$ cat config.mk
export PLATFORM = asap7
export DESIGN_NAME = operand_fetch
export DESIGN_NICKNAME = d
export VERILOG_FILES = /design/src/rtl/operand_fetch.sv
export SDC_FILE = /design/constraint.sdc
export NUM_CORES = 1
export LEC_CHECK = 0
export ABC_AREA = 1
export BUFFER_PORTS_ARGS = -buffer_cell BUFx2_ASAP7_75t_R
export CORE_ASPECT_RATIO = 0.9
export CORE_MARGIN = 1.2
export CORE_UTILIZATION = 49
export CORNER = WC
export CTS_BUF_LIST = BUFx4_ASAP7_75t_R
export DETAILED_ROUTE_END_ITERATION = 12
export GPL_TIMING_DRIVEN = 0
export PLACE_DENSITY = 0.8
export SLEW_MARGIN = 20
export SYNTH_ARGS = -nofsm -noshare
export SYNTH_HDL_FRONTEND = slang
export SYNTH_SLANG_ARGS = --single-unit
$ cat constraint.sdc
# times in ps, capacitances in fF
create_clock -name clk -period 410 [get_ports clk]
set_clock_uncertainty 15 [all_clocks]
set_input_delay 61.5 -clock clk [delete_from_list [all_inputs] [get_ports clk]]
set_output_delay 61.5 -clock clk [all_outputs]
set_load 0.5 [all_outputs]
$ cat src/rtl/operand_fetch.sv
// operand_fetch: sequencer that reads one or two operands from the 8x32
// operand SRAM through its registered read port and hands them to the ALU
// stage with a valid/ready handshake. It also flags operands taken from
// empty slots.
module operand_fetch #(
  parameter int DATA_W = 32,
  parameter int ADDR_W = 3
) (
  input  logic                   clk,
  input  logic                   rst,
  input  logic                   start,
  input  logic                   unary,
  input  logic [ADDR_W-1:0]      addrA,
  input  logic [ADDR_W-1:0]      addrB,
  input  logic [DATA_W-1:0]      sramData,
  input  logic [(2**ADDR_W)-1:0] slotEmpty,
  input  logic                   aluReady,
  output logic                   RD,
  output logic [ADDR_W-1:0]      Address,
  output logic [DATA_W-1:0]      opA,
  output logic [DATA_W-1:0]      opB,
  output logic                   opValid,
  output logic                   emptyErr,
  output logic                   busy
);

  typedef enum logic [2:0] {
    IDLE  = 3'd0,
    REQ_A = 3'd1,
    CAP_A = 3'd2,
    CAP_B = 3'd3,
    VALID = 3'd4
  } state_t;

  state_t              state_q, state_d;
  logic                rd_q, rd_d;
  logic [ADDR_W-1:0]   address_q, address_d;
  logic [DATA_W-1:0]   opa_q, opa_d;
  logic [DATA_W-1:0]   opb_q, opb_d;
  logic                op_valid_q, op_valid_d;
  logic                empty_err_q, empty_err_d;
  logic                busy_q, busy_d;
  logic [ADDR_W-1:0]   addr_a_q, addr_a_d;
  logic [ADDR_W-1:0]   addr_b_q, addr_b_d;
  logic                unary_q, unary_d;

  // Next-state and next-output logic. The SRAM returns data one cycle after
  // the address is presented, so operand A is captured while operand B's
  // read is already in flight.
  always_comb begin
    state_d     = state_q;
    rd_d        = 1'b0;
    address_d   = address_q;
    opa_d       = opa_q;
    opb_d       = opb_q;
    op_valid_d  = op_valid_q;
    empty_err_d = empty_err_q;
    busy_d      = busy_q;
    addr_a_d    = addr_a_q;
    addr_b_d    = addr_b_q;
    unary_d     = unary_q;

    case (state_q)
      IDLE: begin
        if (start) begin
          addr_a_d    = addrA;
          addr_b_d    = addrB;
          unary_d     = unary;
          empty_err_d = slotEmpty[addrA] | (~unary & slotEmpty[addrB]);
          address_d   = addrA;
          rd_d        = 1'b1;
          busy_d      = 1'b1;
          state_d     = REQ_A;
        end else begin
          rd_d = 1'b0;
        end
      end
      REQ_A: begin
        state_d = CAP_A;
        if (!unary_q) begin
          address_d = addr_b_q;
          rd_d      = 1'b1;
        end else begin
          rd_d = 1'b0;
        end
      end
      CAP_A: begin
        opa_d = sramData;
        rd_d  = 1'b0;
        if (unary_q) begin
          opb_d      = {DATA_W{1'b0}};
          op_valid_d = 1'b1;
          state_d    = VALID;
        end else begin
          state_d = CAP_B;
        end
      end
      CAP_B: begin
        opb_d      = sramData;
        op_valid_d = 1'b1;
        state_d    = VALID;
      end
      VALID: begin
        // start is deliberately ignored here; a new request must come from IDLE.
        if (aluReady) begin
          op_valid_d = 1'b0;
          busy_d     = 1'b0;
          state_d    = IDLE;
        end else begin
          op_valid_d = 1'b1;
        end
      end
      default: begin
        state_d    = IDLE;
        op_valid_d = 1'b0;
        busy_d     = 1'b0;
      end
    endcase
  end

  // State and output registers; reset aborts any fetch immediately.
  always_ff @(posedge clk or posedge rst) begin
    if (rst) begin
      state_q     <= IDLE;
      rd_q        <= 1'b0;
      address_q   <= {ADDR_W{1'b0}};
      opa_q       <= {DATA_W{1'b0}};
      opb_q       <= {DATA_W{1'b0}};
      op_valid_q  <= 1'b0;
      empty_err_q <= 1'b0;
      busy_q      <= 1'b0;
      addr_a_q    <= {ADDR_W{1'b0}};
      addr_b_q    <= {ADDR_W{1'b0}};
      unary_q     <= 1'b0;
    end else begin
      state_q     <= state_d;
      rd_q        <= rd_d;
      address_q   <= address_d;
      opa_q       <= opa_d;
      opb_q       <= opb_d;
      op_valid_q  <= op_valid_d;
      empty_err_q <= empty_err_d;
      busy_q      <= busy_d;
      addr_a_q    <= addr_a_d;
      addr_b_q    <= addr_b_d;
      unary_q     <= unary_d;
    end
  end

  assign RD       = rd_q;
  assign Address  = address_q;
  assign opA      = opa_q;
  assign opB      = opb_q;
  assign opValid  = op_valid_q;
  assign emptyErr = empty_err_q;
  assign busy     = busy_q;

endmodule

==> out/metrics.csv, run 1 <==
metric;value;unit
seq_power_share;39.9;%
layoutNonFillerInstCount;673;
maxSlewHeadroom;69.9;%
synthesis.area;53.3;sq um
htreeDepth;3;
cts_tree;done;
timing.critical_path.buf_inv;2;
postRouteAntennaNets;0;
m2Wirelength;423;microns
cellPowerDensity;11800;nW/um^2
num_rows;36;
routedWlPerCell;1.69;microns
area_delta_synth_final;36.0;%
io_pins;122;
wl_m4;116;microns
hp-class;input port to register;
p_sw_share;34.0;%
power_frac_comb;48.3;%
die_h;12.3;microns
max_freq;2560;MHz
clockBufferDepth;2;
syn_area_per_cell;0.153;sq um
worstMarginPinSlew;96.4;ps
p_clk_share;11.8;%
initial_core_util;50.3;%
critPathKind;register to register;
grt_pass1_vias;3819;
synthArstFlopShare;100;%
setup_tns;0;ps
hpwl;859;microns
post-route-min-period;391;ps
end_kind;register;
critical_path.slowest_cell;DFFASRHQNx1;
topRoutingLayerUsed;M5;
ys_warn_count;1;
drt-total-wl;1140;microns
wl_m3;534;microns
gp_congestion;0.547;
port_buffers;119;
finalHoldViolCount;0;
period_share;95.3;%
drt_iter0_markers;84;
setup_viol;0;
synth.most_common_cell;INVx1;
synth.top_cell.area_share;55.5;%
cp.required;456;ps
vias_per_cell;5.81;
dp_cells;618;
yosys-top-cells-area;DFFASRHQNx1 (55%), AO22x2 (7.9%), AO21x1 (7.4%);
clk_latency;92;ps
remaining_drc_errors;0;
core_area;106;sq um
clkTransAtPathRegs;41;ps
critPathLaunchType;register;
finalNetCount;648;
utilization;68.4;%
synth_seq_area_share;55.5;%
ys.flop_type;DFFASRHQNx1;
cp_data_arrival_time;437;ps
grt_pass1_wl;1860;microns
switchingPower;0.000292;W
layout-drive-gt1-share;39.8;%
p_int;0.000566;W
synth_cell_type_count;27;
status;finished, final reports clean;
grt_max_degree;28;
ys_seq_elements;78;
grt_usage;8.72;%
cts_root_buffer;BUFx4;
numCtsBuffers;9;
irDropWorstVdd;5.27;mV
leakage;691;nW
critical_path.top_delay_family;flip-flops;
cap_violations;0;
grt-ovfl-total;0;
cp_cell_sequence;INVx2 > OR2x6 > NOR2x1 > BUFx2 > AO22x2;
slew_violations;0;
route.vias.total;3910;
yosysTopAreaCell;DFFASRHQNx1;
cts.sinks;78;
die_width;13.4;microns
synth_commonest_cells;INVx1 (83), DFFASRHQNx1 (78), AO21x1 (45), NOR2x1 (45), AO22x2 (29);
diodes;0;
critical_path_peak_fanout;10;
synthCells;348;
rsz0062_at_grt;false;
cp_slowest_stage_delay;125;ps
drt_first_pass_iters;4;
ff2ff_setup_slack;19;ps
dieArea;165;sq um
-- layout by cell type, fill, tap and decap left out, types with 2 or more instances in the layout --
cell,n
AOI21x1,12
OA21x2,4
AO21x1,45
BUFx16f,2
AOI211x1,3
BUFx2,164
BUFx4,10
BUFx12f,4
OAI21x1,6
NAND2x1,7
AO22x1,3
INVx1,82
BUFx3,6
INVx2,2
DFFASRHQNx1,78
BUFx6f,3
INVx3,3
TIEHIx1,78
NOR2x1,45
AND2x2,3
AO22x2,29
-- sequential cells by signal (all words and copies together), names as in the netlist --
| signal | flops |
|---|---|
| Address | 3 |
| RD | 1 |
| addr_b_q | 3 |
| busy | 1 |
| emptyErr | 1 |
| opA | 32 |
| opB | 32 |
| opValid | 1 |
| state_q | 3 |
| unary_q | 1 |
-- metal layers --
layer / global-route usage (%) / vias to the layer above
M3: 17.1 / 256
M6: 0 / 0
M7: 0 / -
M5: 3.05 / 0
M1: - / 1503
M4: 2.86 / 75
M2: 19.8 / 2076
-- layout make-up --
cell class / count / area [sq um]
fill: 557 / 33.5
tap: 72 / 2.10
sequential: 78 / 29.6
buffer: 19 / 2.49
multi-input combinational: 165 / 17.4
clock buffer: 10 / 1.02
clock inverter: 5 / 0.437
tie: 78 / 3.41
timing repair buffer: 161 / 12.2
inverter: 85 / 3.79
-- tightest hold or removal path, cell delays in order --
cell and delay [ps]:
BUFx2 23, BUFx2 28, AO21x1 31
-- cell families after synthesis --
group                  share of synthesized area, %
other                                        0.0821
flip-flops                                     55.5
buffers and inverters                          11.7
AND/OR/NAND/NOR                                10.7
AO/OA/AOI/OAI                                  22.0
-- final timing paths --
path,startpoint,cells past startpoint,end
setup / recovery,state_q[2],5,opB[29]
hold reg to reg,opB[20],2,opB[20]
min in group asynchronous,rst,4,opB[10]
hold / removal,sramData[29],3,opA[29]
max in group asynchronous,rst,6,opB[0]
setup reg to reg,state_q[2],5,opB[29]
-- stage by stage --
| stage | hold slack (ps) | worst slack [ps] | area [sq um] | power, W |
|---|---|---|---|---|
| floorplan | 57.1 | 50.0 | 56.7 | 0.000626 |
| global placement | 84.2 | 32.8 | 67.4 | 0.000751 |
| detailed placement | 79.3 | 26.8 | 68.1 | 0.000761 |
| CTS | 0.554 | 16.0 | 72.3 | 0.000865 |
| global route | 0.303 | 6.72 | 72.5 | 0.000897 |
| finish | 7.25 | 19.2 | 72.5 | 0.000858 |
-- repair_timing --
action                    in CTS  in global routing
resized for setup              0                  0
hold endpoints to repair      94                  3
hold buffers                  37                  3
setup buffers                  0                  0
-- power groups by stage --
stage / Clock, W / Combinational (W) / Sequential (W)
after floorplan: 0 / 0.000283 / 0.000343
after global placement: 0 / 0.000404 / 0.000347
after detailed placement: 0 / 0.000413 / 0.000348
after CTS: 0.000103 / 0.000419 / 0.000343
after global routing: 0.000108 / 0.000441 / 0.000348
final: 0.000101 / 0.000415 / 0.000343
Power figures use the tool's default switching activity.
==> inputs of run 2 (changes only) <==
BUFFER_PORTS_ARGS = not set   (was -buffer_cell BUFx2_ASAP7_75t_R)
CORE_UTILIZATION = 50   (was 49)
DONT_BUFFER_PORTS = 1   (was not set)
PLACE_DENSITY = 0.7   (was 0.8)
SETUP_SLACK_MARGIN = 50.0   (was not set)
==> out/metrics.csv, run 2 (synthesis gave the netlist of run 1 again) <==
metric;value;unit
setup_viol;0;
status;finished, final reports clean;
cts_tree;done;
fillers;541;
clkTransAtPathRegs;35;ps
htreeDepth;3;
io_pins;122;
leakage;623;nW
hpwl;791;microns
grt_pass1_vias;3581;
remaining_drc_errors;0;
initial_core_util;52.2;%
clockBufferDepth;2;
die_h;12.2;microns
maxSlewHeadroom;74.0;%
slew_violations;0;
cp_data_arrival_time;415;ps
postRouteAntennaNets;0;
die_width;13.3;microns
post-route-min-period;367;ps
power;0.000796;W
final_common_cell;BUFx2;
cp_cell_sequence;INVx2 > OR2x6 > NOR2x2 > BUFx12f > AO21x1 > AND3x2;
rsz0062_at_grt;true;
setup_tns;0;ps
grt_usage;8.50;%
cp.required;458;ps
port_buffers;0;
drt_first_pass_iters;2;
hp-class;input port to register;
area_delta_synth_final;27.3;%
period_share;89.4;%
drt_iter0_markers;34;
critical_path.slowest_cell;DFFASRHQNx1;
r2r-end;state_q[0];
grt_pass1_wl;1790;microns
r2r_start;state_q[2];
ff2ff_path_depth;6;
route.vias.total;3693;
cts.sinks;78;
drt-total-wl;1120;microns
critical_path_peak_fanout;9;
gp_congestion;0.532;
hp-start;addrA[0];
vias_per_cell;6.12;
cellPowerDensity;11700;nW/um^2
clk_latency;91;ps
end_kind;register;
core_area;102;sq um
holdWs;3.72;ps
cp_slowest_stage_delay;113;ps
hold_path_end;emptyErr;
dieArea;162;sq um
cts_root_buffer;BUFx4;
layout-drive-gt1-share;32.3;%
max_freq;2730;MHz
diodes;0;
finalNetCount;579;
num_rows;35;
numCtsBuffers;9;
worstMarginPinSlew;83.3;ps
ff2ff_setup_slack;43;ps
finalHoldViolCount;0;
critPathKind;register to register;
min_path_cells;4;
irDropWorstVdd;5.29;mV
grt_max_degree;34;
critPathLaunchType;register;
layout_common_cells;BUFx2 (88), INVx1 (82), DFFASRHQNx1 (78), TIEHIx1 (78), NOR2x1 (45);
routedWlPerCell;1.86;microns
cap_violations;0;
grt-ovfl-total;0;
-- run 2: repair_timing --
item	in CTS	in global routing
endpoints found under the setup margin	67	68
hold endpoints to repair	153	1
hold buffers	79	1
setup buffers	8	2
gates resized for setup	2	6
-- run 2: where the power goes --
part	switching, W	total, W	internal (W)
Clock	0.0000612	0.000104	0.0000425
Sequential	0.0000436	0.000342	0.000298
Combinational	0.000171	0.000350	0.000179
-- run 2: worst max-delay path: cells and delay by family (launching register included) --
| family | cells | cell delay, ps |
|---|---|---|
| simple gates | 3 | 115 |
| flops | 1 | 113 |
| buf+inv | 2 | 63 |
| compound gates | 1 | 29 |
-- run 2: metal layers --
| metal | up-vias | track usage, % | routed length [microns] |
|---|---|---|---|
| M6 | 0 | 0 | 0 |
| M7 | - | 0 | 0 |
| M2 | 1974 | 18.1 | 381 |
| M3 | 275 | 16.8 | 526 |
| M1 | 1366 | - | - |
| M5 | 0 | 3.69 | 79 |
| M4 | 78 | 3.26 | 132 |
-- run 2: worst max-delay path by stage --
stage          slack (ps)        from         end  cells past startpoint
2_1_floorplan          50  state_q[2]  state_q[0]                      6
3_3_place_gp           34  state_q[2]     opB[31]                      5
3_5_place_dp           32  state_q[2]     opB[14]                      5
4_1_cts                43  state_q[2]  state_q[0]                      6
5_1_grt                34  state_q[2]  state_q[0]                      6
6_report               43  state_q[2]  state_q[0]                      6
-- run 2: final cells by class --
type	instances	area (sq um)	area share (%)
clock inverters	5	0.423	0.623
clock buffers	11	1.12	1.65
tie cells	78	3.41	5.03
flip-flops and latches	78	29.6	43.6
multi-input cells	165	17.5	25.7
inverters	85	3.79	5.59
repair buffers	92	7.26	10.7
well taps	70	2.04	3.01
plain buffers	19	2.77	4.08
-- run 2: stage by stage --
stage                     worst slack, ps  utilization (%)  area (sq um)  instances
after detailed placement             32.3             58.2          59.4        497
after floorplan                      50.0                -          56.7        425
final                                43.3             66.5          67.8        603
after global placement               34.3             57.5          58.7        495
after CTS                            42.7             66.0          67.3        600
after global routing                 33.5             66.5          67.8        603
==> inputs of run 3 (changes only) <==
PLACE_DENSITY = 0.77   (was 0.7)
==> out/metrics.csv, run 3 (synthesis gave the netlist of run 1 again) <==
metric;value;unit
switchingPower;0.000282;W
core_area;102;sq um
io_pins;122;
status;finished, final reports clean;
grt-ovfl-total;0;
seq_power_share;42.7;%
cts_root_buffer;BUFx4;
max_freq;2710;MHz
layout-drive-gt1-share;32.3;%
r2r-end;state_q[0];
htreeDepth;3;
finalNetCount;579;
power_frac_comb;44.5;%
post-route-min-period;370;ps
die_width;13.3;microns
slew_violations;0;
crit_start;state_q[2];
ff2ff_setup_slack;40;ps
remaining_drc_errors;0;
route.vias.total;3753;
critical_path_peak_fanout;10;
clkTransAtPathRegs;40;ps
drt_iter0_markers;37;
cts_tree;done;
utilization;66.5;%
p_sw_share;35.3;%
hpwl;818;microns
dieArea;162;sq um
setup_viol;0;
rsz0062_at_grt;true;
layout_common_cells;BUFx2 (90), INVx1 (82), DFFASRHQNx1 (78), TIEHIx1 (78), NOR2x1 (45);
postRouteAntennaNets;0;
diodes;0;
num_rows;35;
hp-class;input port to register;
r2r_start;state_q[2];
irDropWorstVdd;5.11;mV
die_h;12.2;microns
clockBufferDepth;2;
area_delta_synth_final;27.3;%
grt_pass1_wl;1850;microns
finalHoldViolCount;0;
leakage;623;nW
setup_tns;0;ps
routedWlPerCell;1.92;microns
initial_core_util;52.2;%
drt_first_pass_iters;4;
grt_pass1_vias;3603;
grt_max_degree;31;
worstMarginPinSlew;132;ps
gp_congestion;0.545;
cp_data_arrival_time;418;ps
maxSlewHeadroom;58.8;%
cap_violations;0;
cts.sinks;78;
drt-total-wl;1160;microns
end_kind;register;
port_buffers;0;
p_clk_share;12.7;%
numCtsBuffers;9;
vias_per_cell;6.22;
cp.required;458;ps
grt_usage;8.85;%
critPathLaunchType;register;
ff2ff_path_depth;6;
clk_latency;93;ps
critPathKind;register to register;
final_common_cell;BUFx2;
period_share;90.2;%
cellPowerDensity;11800;nW/um^2
crit_path_end;state_q[0];
p_int;0.000517;W
-- run 3: cell types whose count changed in the layout (fill, tap and decap cells not counted), sizes merged --
cell	change
INV	+2
BUF	-2
-- run 3: per-layer routing --
metal  up-vias  GRT usage, %  routed length, microns
M4          76          3.31                     137
M6           0             0                       0
M1        1366             -                       -
M2        2016          19.4                     401
M3         295          17.8                     547
M5           0          3.01                      69
M7           -             0                       0
-- run 3: power by group through the flow --
| stage | logic (W) | registers, W | clock network (W) |
|---|---|---|---|
| global route | 0.000379 | 0.000346 | 0.000107 |
| CTS | 0.000353 | 0.000341 | 0.000104 |
| floorplan | 0.000283 | 0.000343 | 0 |
| global placement | 0.000318 | 0.000347 | 0 |
| detailed placement | 0.000326 | 0.000348 | 0 |
| finish | 0.000356 | 0.000342 | 0.000102 |
-- run 3: layout make-up --
cell class	instances	area, sq um
fill	484	34.2
sequential	78	29.6
multi-input combinational	165	17.5
timing repair buffer	92	7.29
inverter	85	3.79
tie	78	3.41
buffer	19	2.77
tap	70	2.04
clock buffer	9	0.919
clock inverter	7	0.598
-- run 3: how the worst min path moves through the flow --
stage | slack, ps | endpoint | cells past startpoint | start
floorplan | 57 | opA[26] | 1 | sramData[26]
global placement | 57 | opA[20] | 1 | sramData[20]
detailed placement | 40 | opB[19] | 1 | rst
CTS | 3 | Address[2] | 4 | addrA[2]
global route | 1 | opA[11] | 3 | sramData[11]
finish | 6 | Address[2] | 4 | addrA[2]
-- run 3: what timing repair did --
action / 4_1_cts / 5_1_grt
setup buffers: 8 / 2
hold buffers: 80 / 0
gates resized for setup: 6 / 5
endpoints found under the hold margin: 124 / 0
setup endpoints to repair: 68 / 63
pin swaps: 0 / 1
-- run 3: critical path, cell delays in order, from the launching register on --
cell	delay, ps
DFFASRHQNx1	115
INVx2	23
OR2x6	45
NOR2x2	30
BUFx12f	40
AO21x1	30
AND3x2	39
-- run 3: per-stage QoR --
stage	setup slack (ps)	power, W	std cells	hold slack [ps]	area [sq um]
final	40.4	0.000799	603	5.53	67.8
after global routing	35.9	0.000833	603	1.10	67.8
after CTS	41.7	0.000797	601	3.00	67.5
after detailed placement	29.6	0.000673	497	39.8	59.4
after global placement	37.5	0.000665	495	57.2	58.7
after floorplan	50.0	0.000626	425	57.1	56.7
